--- config.mk ---
export PLATFORM = ihp-sg13g2
export DESIGN_NAME = task2
export DESIGN_NICKNAME = d
export VERILOG_FILES = /design/src/rtl/task2.sv
export SDC_FILE = /design/constraint.sdc
export NUM_CORES = 1
export LEC_CHECK = 0
export ABC_CLOCK_PERIOD_IN_PS = 1900
export BUFFER_PORTS_ARGS = -buffer_cell sg13g2_buf_2
export CAP_MARGIN = 20
export CORE_AREA = 18 18 191 125
export CTS_CLUSTER_DIAMETER = 30
export DETAILED_ROUTE_END_ITERATION = 7
export DIE_AREA = 0 0 209 143
export GPL_ROUTABILITY_DRIVEN = 0
export SLEW_MARGIN = 20
export SYNTH_ARGS = -nofsm -noshare
export SYNTH_HDL_FRONTEND = slang
export SYNTH_SLANG_ARGS = --single-unit
--- constraint.sdc ---
create_clock -name clk -period 1.9 [get_ports clk]
set_input_delay 0.095 -clock clk [delete_from_list [all_inputs] [get_ports clk]]
set_output_delay 0.095 -clock clk [all_outputs]
set_load 0.005 [all_outputs]
--- src/rtl/task2.sv ---
// RC4 key-schedule engine: fills the external 256x8 S-memory with the identity, then runs the KSA swaps in place.
// Latency: 256 INIT cycles plus 8 cycles per KSA iteration (2304 cycles total), then idles in DONE until reset.
// Backpressure: none; the memory is assumed to accept one access per cycle, and every output is a flop.
module task2 (
    input  logic        clk,
    input  logic        reset,
    output logic        wren,
    input  logic [7:0]  q,
    output logic [7:0]  data,
    output logic [7:0]  address,
    input  logic [23:0] secret_key
);

    typedef enum logic [3:0] {
        S_INIT,
        S_RD_I,
        S_WT_I,
        S_CP_I,
        S_RD_J,
        S_WT_J,
        S_CP_J,
        S_WR_I,
        S_WR_J,
        S_DONE
    } state_t;

    state_t     state, state_nxt;
    logic [7:0] i, i_nxt;
    logic [7:0] j, j_nxt;
    logic [7:0] si, si_nxt;
    logic [7:0] sj, sj_nxt;
    logic [1:0] kidx, kidx_nxt;       // i mod 3, tracked incrementally
    logic [7:0] key_byte;
    logic       wren_nxt;
    logic [7:0] data_nxt;
    logic [7:0] address_nxt;

    // Key byte for the current i: MSB first, cycling every three indices.
    always_comb begin
        key_byte = secret_key[23:16];
        case (kidx)
            2'd1:    key_byte = secret_key[15:8];
            2'd2:    key_byte = secret_key[7:0];
            default: key_byte = secret_key[23:16];
        endcase
    end

    // Next-state and next-output logic; each state's memory access is registered on leaving it.
    always_comb begin
        state_nxt   = state;
        i_nxt       = i;
        j_nxt       = j;
        si_nxt      = si;
        sj_nxt      = sj;
        kidx_nxt    = kidx;
        wren_nxt    = 1'b0;
        data_nxt    = data;
        address_nxt = address;
        case (state)
            S_INIT: begin
                address_nxt = i;
                data_nxt    = i;
                wren_nxt    = 1'b1;
                if (i == 8'd255) begin
                    state_nxt = S_RD_I;
                    i_nxt     = 8'd0;
                    j_nxt     = 8'd0;
                    kidx_nxt  = 2'd0;
                end else begin
                    i_nxt = i + 8'd1;
                end
            end
            S_RD_I: begin
                address_nxt = i;
                state_nxt   = S_WT_I;
            end
            S_WT_I: state_nxt = S_CP_I;
            S_CP_I: begin
                // q now holds S[i]; the new j is formed from it directly.
                si_nxt    = q;
                j_nxt     = j + q + key_byte;
                state_nxt = S_RD_J;
            end
            S_RD_J: begin
                address_nxt = j;
                state_nxt   = S_WT_J;
            end
            S_WT_J: state_nxt = S_CP_J;
            S_CP_J: begin
                sj_nxt    = q;
                state_nxt = S_WR_I;
            end
            S_WR_I: begin
                address_nxt = i;
                data_nxt    = sj;
                wren_nxt    = 1'b1;
                state_nxt   = S_WR_J;
            end
            S_WR_J: begin
                // When i == j both writes hit one location with the same value.
                address_nxt = j;
                data_nxt    = si;
                wren_nxt    = 1'b1;
                if (i == 8'd255) begin
                    state_nxt = S_DONE;
                end else begin
                    i_nxt     = i + 8'd1;
                    kidx_nxt  = (kidx == 2'd2) ? 2'd0 : kidx + 2'd1;
                    state_nxt = S_RD_I;
                end
            end
            S_DONE: state_nxt = S_DONE;
            default: state_nxt = S_INIT;
        endcase
    end

    // State and output registers with synchronous active-low reset.
    always_ff @(posedge clk) begin
        if (!reset) begin
            state   <= S_INIT;
            i       <= 8'd0;
            j       <= 8'd0;
            si      <= 8'd0;
            sj      <= 8'd0;
            kidx    <= 2'd0;
            wren    <= 1'b0;
            data    <= 8'd0;
            address <= 8'd0;
        end else begin
            state   <= state_nxt;
            i       <= i_nxt;
            j       <= j_nxt;
            si      <= si_nxt;
            sj      <= sj_nxt;
            kidx    <= kidx_nxt;
            wren    <= wren_nxt;
            data    <= data_nxt;
            address <= address_nxt;
        end
    end

endmodule

--- ihp-sg13g2_excerpts/config.mk ---
# Some lines of ihp-sg13g2/config.mk
# A value set with ?= is a default, which the design's own settings replace.
export DONT_USE_CELLS += \
sg13g2_lgcp_1 \
sg13g2_sighold \
sg13g2_slgcp_1 \
sg13g2_dfrbp_2
export CORE_MARGIN ?= 17.5
export PLACE_DENSITY ?= 0.65
export MIN_ROUTING_LAYER    ?= Metal2
export MAX_ROUTING_LAYER    ?= Metal5
--- ihp-sg13g2_excerpts/tech.lef ---
# Some lines of ihp-sg13g2/lef/sg13g2_tech.lef
LAYER Metal1
  TYPE ROUTING ;
  DIRECTION HORIZONTAL ;
  PITCH 0.42 ;
  WIDTH 0.16 ;
END Metal1
LAYER Metal2
  TYPE ROUTING ;
  DIRECTION VERTICAL ;
  PITCH 0.48 ;
  WIDTH 0.20 ;
END Metal2
LAYER Metal3
  TYPE ROUTING ;
  DIRECTION HORIZONTAL ;
  PITCH 0.42 ;
  WIDTH 0.20 ;
END Metal3
LAYER Metal4
  TYPE ROUTING ;
  DIRECTION VERTICAL ;
  PITCH 0.48 ;
  WIDTH 0.20 ;
END Metal4
LAYER Metal5
  TYPE ROUTING ;
  DIRECTION HORIZONTAL ;
  PITCH 0.42 ;
  WIDTH 0.20 ;
END Metal5
# Some lines of ihp-sg13g2/lef/sg13g2_stdcell.lef
SITE CoreSite
  CLASS CORE ;
  SIZE 0.48 BY 3.78 ;
END CoreSite
--- ihp-sg13g2_excerpts/setRC.tcl ---
# Some lines of ihp-sg13g2/setRC.tcl
# Resistance in kohm and capacitance in pF, per um of wire. Final timing uses extracted values instead.
set_layer_rc -layer Metal2 -resistance 2.53519E-03 -capacitance 1.69121E-04
set_layer_rc -layer Metal3 -resistance 1.54329E-03 -capacitance 1.82832E-04
set_layer_rc -layer Metal4 -resistance 6.31424E-04 -capacitance 1.66454E-04
set_layer_rc -layer Metal5 -resistance 6.84051E-04 -capacitance 8.57431E-05
set_wire_rc -signal -resistance 2.07259E-03 -capacitance 1.73072E-04
set_wire_rc -clock -resistance 2.48603E-03 -capacitance 1.44812E-04
--- ihp-sg13g2_excerpts/cells.lib ---
/* Parts of the Liberty data used for synthesis and timing (excerpt, values as in the source). It
   holds, for a selection of cell families, the type with the most instances after synthesis of the
   first run. It also covers part of the worst setup path after synthesis of the first run. Delay
   tables are given for some arcs of that path. Of an arc's conditions, only those that set its
   delay on the path are kept. Everything else is left out. */
/* ihp-sg13g2/lib/sg13g2_stdcell_typ_1p20V_25C.lib */
library (sg13g2_stdcell_typ_1p20V_25C) {
  delay_model : table_lookup;
  capacitive_load_unit (1,pf);
  leakage_power_unit : "1pW";
  time_unit : "1ns";
  voltage_unit : "1V";
  nom_temperature : 25;
  nom_voltage : 1.2;
  operating_conditions (sg13g2_stdcell_typ_1p20V_25C) {
    process : 1;
    temperature : 25;
    voltage : 1.2;
  }
  lu_table_template (TIMING_DELAY_7x7ds1) {
    variable_1 : input_net_transition;
    variable_2 : total_output_net_capacitance;
  }
  cell (sg13g2_a21oi_1) {
    area : 9.072;
    cell_leakage_power : 114.477;
    pin (Y) {
      direction : "output";
      function : "!((A1*A2)+B1)";
    }
    pin (A1) {
      direction : "input";
      capacitance : 0.00301392;
    }
    pin (A2) {
      direction : "input";
      capacitance : 0.00304949;
    }
    pin (B1) {
      direction : "input";
      capacitance : 0.00287829;
    }
  }
  cell (sg13g2_dfrbpq_1) {
    area : 48.9888;
    cell_leakage_power : 510.516;
    pin (Q) {
      direction : "output";
      function : "IQ";
    }
    pin (CLK) {
      direction : "input";
      capacitance : 0.00276968;
    }
    pin (D) {
      direction : "input";
      capacitance : 0.00141962;
    }
    pin (RESET_B) {
      direction : "input";
      capacitance : 0.00508666;
    }
    ff (IQ,IQN) {
      clear : "RESET_B'";
      clocked_on : "CLK";
      next_state : "D";
    }
  }
  cell (sg13g2_nand2_1) {
    area : 7.2576;
    cell_leakage_power : 81.2456;
    pin (Y) {
      direction : "output";
      function : "!(A*B)";
    }
    pin (A) {
      direction : "input";
      capacitance : 0.00288593;
    }
    pin (B) {
      direction : "input";
      capacitance : 0.00297812;
    }
  }
  cell (sg13g2_nor2_1) {
    area : 7.2576;
    cell_leakage_power : 82.9235;
    pin (Y) {
      direction : "output";
      function : "!(A+B)";
    }
    pin (A) {
      direction : "input";
      capacitance : 0.00304068;
    }
    pin (B) {
      direction : "input";
      capacitance : 0.00291906;
    }
  }
  cell (sg13g2_o21ai_1) {
    area : 9.072;
    cell_leakage_power : 126.64;
    pin (Y) {
      direction : "output";
      function : "!((A1+A2)*B1)";
      timing () {
        related_pin : "A1";
        timing_sense : negative_unate;
        timing_type : combinational;
        cell_rise (TIMING_DELAY_7x7ds1) {
          index_1 ("0.0186, 0.0966, 0.174, 0.3294, 0.6408, 1.263, 2.5074");
          index_2 ("0.001, 0.0234, 0.039, 0.0648, 0.108, 0.18, 0.3");
          values ( \
            "0.0668415, 0.223627, 0.330984, 0.508018, 0.804765, 1.29807, 2.12143", \
            "0.0953483, 0.256032, 0.363672, 0.540956, 0.837477, 1.33134, 2.15476", \
            "0.113884, 0.283765, 0.391799, 0.569293, 0.86581, 1.36012, 2.18272", \
            "0.14018, 0.334521, 0.447091, 0.626565, 0.923634, 1.41808, 2.24234", \
            "0.177062, 0.419033, 0.545726, 0.737104, 1.04045, 1.5361, 2.35958", \
            "0.230108, 0.545586, 0.69841, 0.92049, 1.25197, 1.76604, 2.59242", \
            "0.311662, 0.729801, 0.929623, 1.20332, 1.59581, 2.17108, 3.04503" \
          );
        }
      }
    }
    pin (A1) {
      direction : "input";
      capacitance : 0.00337155;
    }
    pin (A2) {
      direction : "input";
      capacitance : 0.0033406;
    }
    pin (B1) {
      direction : "input";
      capacitance : 0.00320963;
    }
  }
  cell (sg13g2_or4_1) {
    area : 14.5152;
    pin (X) {
      direction : "output";
      function : "(A+B+C+D)";
      timing () {
        related_pin : "A";
        timing_sense : positive_unate;
        timing_type : combinational;
        cell_fall (TIMING_DELAY_7x7ds1) {
          index_1 ("0.0186, 0.0966, 0.174, 0.3294, 0.6408, 1.263, 2.5074");
          index_2 ("0.001, 0.0234, 0.039, 0.0648, 0.108, 0.18, 0.3");
          values ( \
            "0.186325, 0.273292, 0.314355, 0.376627, 0.47518, 0.635858, 0.90263", \
            "0.21251, 0.299456, 0.341238, 0.403, 0.501472, 0.662333, 0.928837", \
            "0.231399, 0.318971, 0.360401, 0.422785, 0.520952, 0.681753, 0.948369", \
            "0.259576, 0.349301, 0.391453, 0.454151, 0.552887, 0.713769, 0.980452", \
            "0.297874, 0.392412, 0.436033, 0.500334, 0.599201, 0.760749, 1.0277", \
            "0.342544, 0.448359, 0.494647, 0.560988, 0.661532, 0.823234, 1.09098", \
            "0.390952, 0.517973, 0.570618, 0.642783, 0.748923, 0.912335, 1.18113" \
          );
        }
      }
    }
    pin (A) {
      direction : "input";
      capacitance : 0.00258785;
    }
    pin (B) {
      direction : "input";
      capacitance : 0.00249715;
    }
    pin (C) {
      direction : "input";
      capacitance : 0.00246439;
    }
    pin (D) {
      direction : "input";
      capacitance : 0.00238229;
    }
  }
  cell (sg13g2_xnor2_1) {
    area : 14.5152;
    pin (Y) {
      direction : "output";
      function : "!(A^B)";
      timing () {
        related_pin : "A";
        timing_sense : positive_unate;
        timing_type : combinational;
        when : "B";
        cell_fall (TIMING_DELAY_7x7ds1) {
          index_1 ("0.0186, 0.0966, 0.174, 0.3294, 0.6408, 1.263, 2.5074");
          index_2 ("0.001, 0.0234, 0.039, 0.0648, 0.108, 0.18, 0.3");
          values ( \
            "0.071193, 0.16795, 0.232227, 0.338121, 0.51493, 0.809684, 1.30039", \
            "0.106734, 0.203694, 0.26812, 0.374088, 0.551458, 0.84564, 1.33683", \
            "0.130174, 0.227612, 0.291968, 0.397946, 0.575111, 0.869976, 1.36067", \
            "0.163839, 0.262362, 0.326809, 0.43271, 0.609731, 0.904456, 1.39557", \
            "0.210486, 0.31224, 0.376005, 0.482153, 0.658833, 0.953468, 1.44452", \
            "0.269102, 0.378545, 0.442499, 0.54727, 0.723865, 1.01858, 1.50942", \
            "0.341313, 0.465667, 0.529794, 0.635591, 0.811128, 1.10565, 1.59615" \
          );
        }
      }
    }
    pin (A) {
      direction : "input";
      capacitance : 0.00562179;
    }
    pin (B) {
      direction : "input";
      capacitance : 0.00508831;
    }
  }
}
Use of the excerpt's cells after synthesis of the first run
Cells by type: o21ai_1 (number 64, area 580.6 µm²); nand2_1 (number 57, area 413.7 µm²); dfrbpq_1 (number 55, area 2694.4 µm²); nor2_1 (number 48, area 348.4 µm²); a21oi_1 (number 37, area 335.7 µm²); xnor2_1 (number 25, area 362.9 µm²); or4_1 (number 2, area 29.0 µm²); types not in the excerpt (25) (number 194, area 2086.2 µm²); all cells (number 482, area 6850.8 µm²).

Cell delays on the worst setup path before layout of the first run
OpenSTA, ideal clock, no wires.

Path kind: reg-to-reg. Launch clock arrival: 0.0000 ns.

Arc by arc: dfrbpq_1 (arc CLK -> Q, transitions rise -> rise, slew at the input 0.0000 ns, fanout 4, load capacitance 0.0326 pF, cell delay 0.2381 ns, arrival at the output 0.2381 ns); buf_16 (arc A -> X, transitions rise -> rise, slew at the input 0.1401 ns, fanout 10, load capacitance 0.0462 pF, cell delay 0.1166 ns, arrival at the output 0.3546 ns); mux2_1 (arc S -> X, transitions rise -> fall, slew at the input 0.0310 ns, fanout 1, load capacitance 0.0028 pF, cell delay 0.1493 ns, arrival at the output 0.5039 ns); mux2_2 (arc A1 -> X, transitions fall -> fall, slew at the input 0.0343 ns, fanout 2, load capacitance 0.0089 pF, cell delay 0.1390 ns, arrival at the output 0.6429 ns); xnor2_1 (arc A -> Y, transitions fall -> fall, slew at the input 0.0455 ns, fanout 6, load capacitance 0.0173 pF, cell delay 0.1540 ns, arrival at the output 0.7970 ns); a21o_1 (arc B1 -> X, transitions fall -> fall, slew at the input 0.1196 ns, fanout 3, load capacitance 0.0089 pF, cell delay 0.1525 ns, arrival at the output 0.9495 ns); a221oi_1 (arc A2 -> Y, transitions fall -> rise, slew at the input 0.0459 ns, fanout 5, load capacitance 0.0146 pF, cell delay 0.2509 ns, arrival at the output 1.2004 ns); or3_1 (arc B -> X, transitions rise -> rise, slew at the input 0.2518 ns, fanout 1, load capacitance 0.0087 pF, cell delay 0.1692 ns, arrival at the output 1.3696 ns); buf_8 (arc A -> X, transitions rise -> rise, slew at the input 0.0523 ns, fanout 7, load capacitance 0.0207 pF, cell delay 0.0800 ns, arrival at the output 1.4496 ns); a221oi_1 (arc A1 -> Y, transitions rise -> fall, slew at the input 0.0254 ns, fanout 1, load capacitance 0.0036 pF, cell delay 0.0659 ns, arrival at the output 1.5155 ns); buf_4 (arc A -> X, transitions fall -> fall, slew at the input 0.0696 ns, fanout 5, load capacitance 0.0148 pF, cell delay 0.0966 ns, arrival at the output 1.6120 ns); or4_1 (arc A -> X, transitions fall -> fall, slew at the input 0.0281 ns, fanout 2, load capacitance 0.0062 pF, cell delay 0.2097 ns, arrival at the output 1.8217 ns); o21ai_1 (arc A1 -> Y, transitions fall -> rise, slew at the input 0.0523 ns, fanout 1, load capacitance 0.0022 pF, cell delay 0.0880 ns, arrival at the output 1.9098 ns); nand3b_1 (arc A_N -> Y, transitions rise -> rise, slew at the input 0.0621 ns, fanout 1, load capacitance 0.0014 pF, cell delay 0.0747 ns, arrival at the output 1.9845 ns).

Data arrival time: 1.9845 ns. Required time: 1.7780 ns. Slack: -0.2065 ns.

==> results of run 1 <==
==> how the worst max path moves through the flow <==
stage | from | end | slack, ns | cells past startpoint
final | kidx[1] | j[6] | -0.18 | 12
after global placement | kidx[1] | j[6] | 0.02 | 11
after floorplan | kidx[1] | j[6] | -0.07 | 13
after global routing | kidx[1] | j[7] | -0.27 | 11
after CTS | kidx[1] | j[7] | -0.06 | 11
after detailed placement | kidx[1] | j[7] | -0.08 | 11
==> layout make-up <==
class | instances | area [um^2] | area share
Timing Repair Buffer | 122 | 1010 | 0.123
Tie cell | 55 | 399 | 0.0488
Sequential cell | 55 | 2700 | 0.330
Inverter | 25 | 136 | 0.0166
Clock buffer | 15 | 256 | 0.0313
Clock inverter | 1 | 5.44 | 0.000666
Multi-Input combinational cell | 362 | 3670 | 0.450
==> cells by family after synthesis <==
group | after synthesis | synth area share
DFF | 55 | 0.393
and+or+nand+nor | 180 | 0.219
muxes | 26 | 0.0691
other | 1 | 0.00106
buffers and inverters | 64 | 0.0739
xor gates and xnor gates | 29 | 0.0614
AOI/OAI and AO/OA | 127 | 0.182
==> power by group through the flow <==
stage	Combinational, mW	Sequential (mW)	Clock [mW]
6_report	0.255	1.58	0.686
5_1_grt	0.281	1.58	0.744
4_1_cts	0.239	1.58	0.704
3_5_place_dp	0.224	1.60	0
3_3_place_gp	0.217	1.60	0
2_1_floorplan	0.156	1.60	0
==> flip-flops by register name, summed over array words and instances (netlist names) <==
| signal | count |
|---|---|
| j | 8 |
| kidx | 2 |
| address | 8 |
| state | 4 |
| wren | 1 |
| si | 8 |
| data | 8 |
| sj | 8 |
| i | 8 |
==> per-stage QoR <==
step / setup TNS (ns) / power [mW] / hold slack [ns] / cell area [um^2]
floorplan: -0.0683 / 1.75 / 0.201 / 7250
global placement: 0 / 1.82 / 0.285 / 7730
detailed placement: -0.135 / 1.82 / 0.290 / 7730
CTS: -0.153 / 2.53 / 0.110 / 8150
global route: -0.640 / 2.61 / 0.124 / 8170
finish: -0.352 / 2.52 / 0.127 / 8170
==> critical path, delay by kind of cell, from the launching register on <==
kind	cells	cell delay, ns
AOI/OAI and AO/OA	3	0.54
DFF	1	0.23
and+or+nand+nor	5	0.67
buffers and inverters	2	0.19
muxes	2	0.31
==> metal layers <==
layer / global-route usage / part of all wire
Metal4: 0.00498 / 0.049
Metal5: 0 / 0.00055
Metal3: 0.137 / 0.52
Metal2: 0.154 / 0.43
==> cell usage in the layout, fill, tap and decap left out, types with 2 or more instances in the layout <==
master	instances
nand2_1	57
inv_1	26
nand3_1	9
a21oi_2	3
nor3_1	14
a21o_1	5
xor2_1	4
tiehi	55
and2_1	16
nand2b_1	4
nor2_1	48
xnor2_1	25
or4_1	2
nor2b_1	3
nand4_1	9
buf_2	58
mux2_1	25
buf_1	69
or3_1	6
a22oi_1	10
or2_1	7
a21oi_1	35
a221oi_1	10
o21ai_1	64
dfrbpq_1	54
buf_8	10
==> what timing repair did <==
item / CTS / global route
hold endpoints to repair: 0 / 0
endpoints found under the setup margin: 2 / 6
resized for setup: 8 / 3
pin swaps: 18 / 21
setup buffers: 17 / 14
hold buffers: 0 / 0
==> results.cfg, run 1 <==
[outcome]
status = finished with violations
violations = negative setup slack

[setup_path]
r2r-end = j[6]
r2r_start = kidx[1]
slowest_delay_ns = 0.23
required_ns = 1.96
reg2regPathDepth = 12
cp_cell_sequence = mux2_1, mux2_1, o21ai_1, o21ai_1, and2_1, or3_1, buf_2, buf_1, a221oi_1, or4_1, nand4_1, nand3b_1
path_class = reg -> reg
regToRegSetupSlack_ns = -0.18
critPathMaxFanout = 6
crit_path_start_kind = flop
worst_path_max_delay_cell = dfrbpq_2
cp.arrival_ns = 2.14
critPathCaptureType = flop

[sta]
max-slew-margin-rel = 0.789
setup_viol = 3
skew_ns = 0.00294
hold_violations = 0
postLayoutSetupSlackWorst_ns = -0.181
worst_slew_pin_slew_ns = 0.528
drv_fanout = 0
fin_crit_sh = 1.10
period_minus_slack_ns = 2.08
max_clock_freq_mhz = 480
maxSlewViolCount = 0
rsz0062_at_grt = true

[placed_design]
dp_hpwl_um = 13000
portBuffers = 50
dp_slack_ns = -0.0761
dp.cells = 600

[synth]
synth_warnings = 1
synth_top_area_frac = 0.393
syn_area_per_cell_um2 = 14.2
netlist_area_mm2 = 0.00685
synthFlopType = dfrbpq_1
synth.most_common_cell = o21ai_1
synth_cell_types = 32
netlist_top_cells_count = 64 x o21ai_1, 57 x nand2_1, 55 x dfrbpq_1
ys_seq_area_frac = 0.393
syn_inst = 482
synth_area_leaders = dfrbpq_1 39%, o21ai_1 8.5%, mux2_1 6.6%
synth-seq-cells = 55
synth.largest_area_cell = dfrbpq_1

[pwr]
pwr-share-comb = 0.101
p_sw_frac = 0.179
p_int_mw = 2.07
p_per_area_mw_per_mm2 = 309
seqPwrFrac = 0.627
leakagePower_nw = 656
peakVddDrop_uv = 6520
p_sw_mw = 0.453
p_clk_frac = 0.272

[floorplanning]
boundaryPins = 51
die-height_um = 143
core_mm2 = 0.0182
initial_core_util = 0.376
num_rows = 28
die_w_um = 209
taps = 0
die_area_mm2 = 0.0299

[routing]
firstDrtPassIters = 5
wl_metal2_um = 7100
ant_nets = 0
wl_metal3_um = 8450
drc = 0
wl_metal4_um = 809
vias = 3776
vias_per_cell = 5.95
totalWireLength_um = 16400
drt_iter0_drc = 272
wl_per_cell_um = 25.8

[cts]
numClockSinks = 55
cts_buffers = 9
clkLatencyLatePin_ns = 0.18
clk_pin_slew_worst_paths_ns = 0.03
tritoncts = done
htreeDepth = 3
clockBufferDepth = 2
cts_root_buf = buf_8

[global_routing]
antenna_found_initial = 0
gr-total-overflow = 0
first_global_vias = 3808
grt_first_pass_wirelength_um = 24800
grt_start_max_net_pins = 9
grt_usage = 0.0733

[worst_hold_path]
min_path_cells = 3
min_path_type = in -> reg
min_to = sj[6]
min_from = q[6]

[layout]
n_fill_cell = 1150
drive_above_1_share = 0.120
post-route-util = 0.448
n_antenna_cell = 0
fin_cells = 635
syn_to_final_growth_pct = 19.3
final_nets = 664

[flow_run]
maxCapViolCount = 0
Note: power is estimated with default switching activity, not from simulation.
==> run 2: changes to the inputs <==
--- a/config.mk
+++ b/config.mk
@@ -9,6 +9,7 @@
 export BUFFER_PORTS_ARGS = -buffer_cell sg13g2_buf_2
 export CAP_MARGIN = 20
 export CORE_AREA = 18 18 191 125
+export CTS_BUF_LIST = sg13g2_buf_4 sg13g2_buf_8
 export CTS_CLUSTER_DIAMETER = 30
 export DETAILED_ROUTE_END_ITERATION = 7
 export DIE_AREA = 0 0 209 143
@@ -17,3 +18,4 @@
 export SYNTH_ARGS = -nofsm -noshare
 export SYNTH_HDL_FRONTEND = slang
 export SYNTH_SLANG_ARGS = --single-unit
+export TNS_END_PERCENT = 100
==> results.cfg, run 2 (synthesized netlist as in run 1, its figures left out) <==
[cts]
clkLatencyLatePin_ns = 0.18
htreeDepth = 3
cts_root_buf = buf_8
tritoncts = done
cts_buffers = 9
clk_pin_slew_worst_paths_ns = 0.04
numClockSinks = 55
clockBufferDepth = 2

[routing]
vias = 3780
wl_per_cell_um = 25.8
totalWireLength_um = 16400
drt_iter0_drc = 280
drc = 0
vias_per_cell = 5.95
ant_nets = 0
firstDrtPassIters = 5

[sta]
drv_fanout = 0
period_minus_slack_ns = 2.08
rsz0062_at_grt = true
max_clock_freq_mhz = 481
maxSlewViolCount = 0
hold_violations = 0
setup_viol = 3
max-slew-margin-rel = 0.790
skew_ns = 0.00321
postLayoutSetupSlackWorst_ns = -0.179
worst_slew_pin_slew_ns = 0.527
fin_crit_sh = 1.09

[floorplanning]
die-height_um = 143
core_mm2 = 0.0182
taps = 0
die_area_mm2 = 0.0299
die_w_um = 209
boundaryPins = 51
num_rows = 28
initial_core_util = 0.376

[pwr]
power_mw = 2.50
leakagePower_nw = 657
peakVddDrop_uv = 6520
p_per_area_mw_per_mm2 = 306

[setup_path]
slowest_delay_ns = 0.23
critPathCaptureType = flop
cp_cell_sequence = mux2_1, mux2_1, o21ai_1, o21ai_1, and2_1, or3_1, buf_2, buf_1, a221oi_1, or4_1, nand4_1, nand3b_1
critical_path_buf_inv_count = 2
crit_path_start_kind = flop
worst_path_max_delay_cell = dfrbpq_2
cp.arrival_ns = 2.14
reg2regPathDepth = 12
regToRegSetupSlack_ns = -0.18
r2r-end = j[6]
path_class = reg -> reg
critPathMaxFanout = 6
crit_family = simple AND/OR/NAND/NOR gates
required_ns = 1.96
r2r_start = kidx[1]

[layout]
seq_area_mm2 = 0.00270
final_common_cell = o21ai_1
n_antenna_cell = 0
final_nets = 664
final_cell_mix = 64 x o21ai_1, 63 x buf_1, 58 x buf_2, 57 x nand2_1, 55 x tiehi
n_fill_cell = 1150
multi_input_area_mm2 = 0.00367
post-route-util = 0.448
drive_above_1_share = 0.120
final_area_mm2 = 0.00816
syn_to_final_growth_pct = 19.1

[global_routing]
gr-total-overflow = 0
grt_start_max_net_pins = 9
grt_usage = 0.0733
first_global_vias = 3808
grt_first_pass_wirelength_um = 24800
antenna_found_initial = 0

[worst_hold_path]
min_from = q[6]
min_to = sj[6]
min_path_type = in -> reg
min_path_cells = 3

[placed_design]
portBuffers = 50
dp_slack_ns = -0.0761
dp_hpwl_um = 13000
place_area_mm2 = 0.00773

[outcome]
status = finished with violations
violations = negative setup slack

[flow_run]
maxCapViolCount = 0
-- run 2: layout make-up --
class                           count  area share
Clock inverter                      7     0.00467
Tie cell                           55      0.0489
Sequential cell                    55       0.330
Clock buffer                        9      0.0260
Inverter                           25      0.0167
Timing Repair Buffer              122       0.123
Multi-Input combinational cell    362       0.450
-- run 2: how the worst max path moves through the flow --
| stage | slack [ns] | depth (start not counted) | endpoint | from |
|---|---|---|---|---|
| 5_1_grt | -0.27 | 11 | j[7] | kidx[1] |
| 3_5_place_dp | -0.08 | 11 | j[7] | kidx[1] |
| 4_1_cts | -0.06 | 11 | j[7] | kidx[1] |
| 2_1_floorplan | -0.07 | 13 | j[6] | kidx[1] |
| 6_report | -0.18 | 12 | j[6] | kidx[1] |
| 3_3_place_gp | 0.02 | 11 | j[6] | kidx[1] |
-- run 2: tightest hold or removal path: cells and delay by family --
kind,cells,cell delay (ns)
AOI/OAI and AO/OA,1,0.05
buffers and inverters,1,0.08
and+or+nand+nor,1,0.04
-- run 2: timing repair --
action / in CTS / in global routing
resized for setup: 8 / 3
pin swaps: 18 / 21
setup endpoints to repair: 2 / 6
hold buffers: 0 / 0
setup buffers: 17 / 14
-- run 2: metal layers --
layer | routed length [um] | vias up | GRT usage
Metal1 | - | 1933 | -
Metal2 | 7030 | 1684 | 0.154
Metal3 | 8420 | 155 | 0.137
Metal4 | 864 | 8 | 0.00498
Metal5 | 40 | - | 0
-- run 2: power by group --
| group | total, mW | switching (mW) | internal [mW] |
|---|---|---|---|
| clock network | 0.664 | 0.303 | 0.360 |
| registers | 1.58 | 0.00480 | 1.58 |
| logic | 0.255 | 0.148 | 0.107 |
| total | 2.50 | 0.456 | 2.05 |
-- run 2: metrics by stage --
stage | std cells | hold WS, ns | setup TNS (ns)
finish | 635 | 0.126 | -0.334
global placement | 600 | 0.285 | 0
detailed placement | 600 | 0.290 | -0.135
floorplan | 536 | 0.201 | -0.0683
CTS | 633 | 0.110 | -0.152
global route | 635 | 0.123 | -0.639
==> run 3: changes to the inputs <==
--- a/config.mk
+++ b/config.mk
@@ -5,7 +5,7 @@
 export SDC_FILE = /design/constraint.sdc
 export NUM_CORES = 1
 export LEC_CHECK = 0
-export ABC_CLOCK_PERIOD_IN_PS = 1900
+export ABC_CLOCK_PERIOD_IN_PS = 2400
 export BUFFER_PORTS_ARGS = -buffer_cell sg13g2_buf_2
 export CAP_MARGIN = 20
 export CORE_AREA = 18 18 191 125
==> constraint.sdc (replaced) <==
create_clock -name clk -period 2.4 [get_ports clk]
set_input_delay 0.12 -clock clk [delete_from_list [all_inputs] [get_ports clk]]
set_output_delay 0.12 -clock clk [all_outputs]
set_load 0.005 [all_outputs]
==> results.cfg, run 3 (synthesized netlist as in run 1, its figures left out) <==
[outcome]
status = finished clean

[routing]
ant_nets = 0
vias_per_cell = 6.01
wl_per_cell_um = 24.9
drt_iter0_drc = 214
totalWireLength_um = 14500
firstDrtPassIters = 4
drc = 0
wl_metal3_um = 7730
wl_metal2_um = 6580
vias = 3518
wl_metal4_um = 224

[setup_path]
r2r_start = kidx[1]
slowest_delay_ns = 0.28
critPathMaxFanout = 8
path_class = reg -> reg
required_ns = 2.46
worst_path_max_delay_cell = dfrbpq_1
r2r-end = j[6]
critPathCaptureType = flop
cp_cell_sequence = buf_2, mux2_1, mux2_1, xor2_1, or3_1, a221oi_1, or3_1, a221oi_1, buf_2, or4_1, o21ai_1, nand3b_1
cp.arrival_ns = 2.30
crit_path_start_kind = flop
reg2regPathDepth = 12
regToRegSetupSlack_ns = 0.16

[worst_hold_path]
min_from = q[7]
min_path_cells = 3
min_to = sj[7]
min_path_type = in -> reg

[sta]
maxSlewViolCount = 0
drv_fanout = 0
fin_crit_sh = 0.934
setup_viol = 0
hold_violations = 0
worst_slew_pin_slew_ns = 0.389
max_clock_freq_mhz = 446
period_minus_slack_ns = 2.24
max-slew-margin-rel = 0.845
rsz0062_at_grt = false
skew_ns = 0.00531
postLayoutSetupSlackWorst_ns = 0.159
setup-tns-final_ns = 0

[layout]
syn_to_final_growth_pct = 13.1
n_fill_cell = 1155
final_common_cell = o21ai_1
drive_above_1_share = 0.108
final_nets = 620
n_antenna_cell = 0
final_cell_mix = 64 x o21ai_1, 57 x nand2_1, 55 x dfrbpq_1, 55 x tiehi, 52 x buf_2

[placed_design]
dp_slack_ns = 0.0994
portBuffers = 50
dp_hpwl_um = 11800

[flow_run]
maxCapViolCount = 0

[floorplanning]
initial_core_util = 0.376
taps = 0
boundaryPins = 51
core_mm2 = 0.0182
die-height_um = 143
die_area_mm2 = 0.0299
num_rows = 28
die_w_um = 209

[pwr]
seqPwrFrac = 0.650
p_clk_frac = 0.261
p_per_area_mw_per_mm2 = 249
pwr-share-comb = 0.089
p_sw_mw = 0.331
peakVddDrop_uv = 3550
leakagePower_nw = 682
p_int_mw = 1.60
p_sw_frac = 0.172

[cts]
cts_root_buf = buf_8
cts_buffers = 9
clk_pin_slew_worst_paths_ns = 0.04
clkLatencyLatePin_ns = 0.18
numClockSinks = 55
clockBufferDepth = 2
htreeDepth = 3
tritoncts = done

[global_routing]
antenna_found_initial = 0
gr-total-overflow = 0
grt_start_max_net_pins = 9
grt_first_pass_wirelength_um = 22600
first_global_vias = 3543
grt_usage = 0.0664
## run 3: changes by cell type in the layout (fill, tap and decap cells not counted), sizes merged
cell / delta
inv: -6
buf: -44
## run 3: power by group through the flow
stage | sequential (mW) | clock, mW | combinational [mW]
after global routing | 1.25 | 0.550 | 0.189
after global placement | 1.27 | 0 | 0.161
after detailed placement | 1.27 | 0 | 0.165
after floorplan | 1.26 | 0 | 0.123
after CTS | 1.25 | 0.512 | 0.165
final | 1.25 | 0.503 | 0.171
## run 3: timing repair
| action | 4_1_cts | 5_1_grt |
|---|---|---|
| hold buffers | 0 | 0 |
| endpoints found under the setup margin | 0 | 2 |
| setup buffers | 0 | 3 |
| resized for setup | 0 | 1 |
## run 3: cell type report
class | count | area, um^2 | share of cell area
inverters | 25 | 136 | 0.0176
clock buffers | 9 | 212 | 0.0274
repair buffers | 78 | 660 | 0.0852
clock inverters | 1 | 5.44 | 0.000702
flip-flops and latches | 55 | 2690 | 0.348
tie cells | 55 | 399 | 0.0515
multi-input cells | 362 | 3640 | 0.470
## run 3: critical path: cells and delay by family, from the launching register on
kind                   cells  cell delay [ns]
AO/OA/AOI/OAI              3             0.33
XOR/XNOR                   1             0.17
buffers and inverters      2             0.30
flip-flops                 1             0.28
multiplexers               2             0.35
AND/OR/NAND/NOR            4             0.69
## run 3: layer usage
layer	global-route usage	up-vias	part of all wire
Metal5	0	-	0.00041
Metal1	-	1841	-
Metal3	0.124	65	0.53
Metal4	0	2	0.015
Metal2	0.143	1610	0.45
## run 3: worst max path at each step
stage                 start  endpoint  slack (ns)  cells past startpoint
global placement    kidx[1]      j[6]        0.22                     11
global route        kidx[1]      j[6]        0.03                     12
floorplan           kidx[1]      j[6]        0.29                     13
detailed placement  kidx[1]      j[6]         0.1                     11
finish              kidx[1]      j[6]        0.16                     12
CTS                 kidx[1]      j[6]        0.08                     11
## run 3: metrics by stage
stage | instances | utilization | hold slack (ns) | power, mW | cell area (um^2)
after floorplan | 536 | - | 0.226 | 1.39 | 7240
after global placement | 572 | 0.412 | 0.281 | 1.43 | 7510
after detailed placement | 572 | 0.412 | 0.284 | 1.43 | 7510
after CTS | 582 | 0.424 | 0.154 | 1.93 | 7730
after global routing | 585 | 0.425 | 0.157 | 1.99 | 7750
final | 585 | 0.425 | 0.163 | 1.93 | 7750
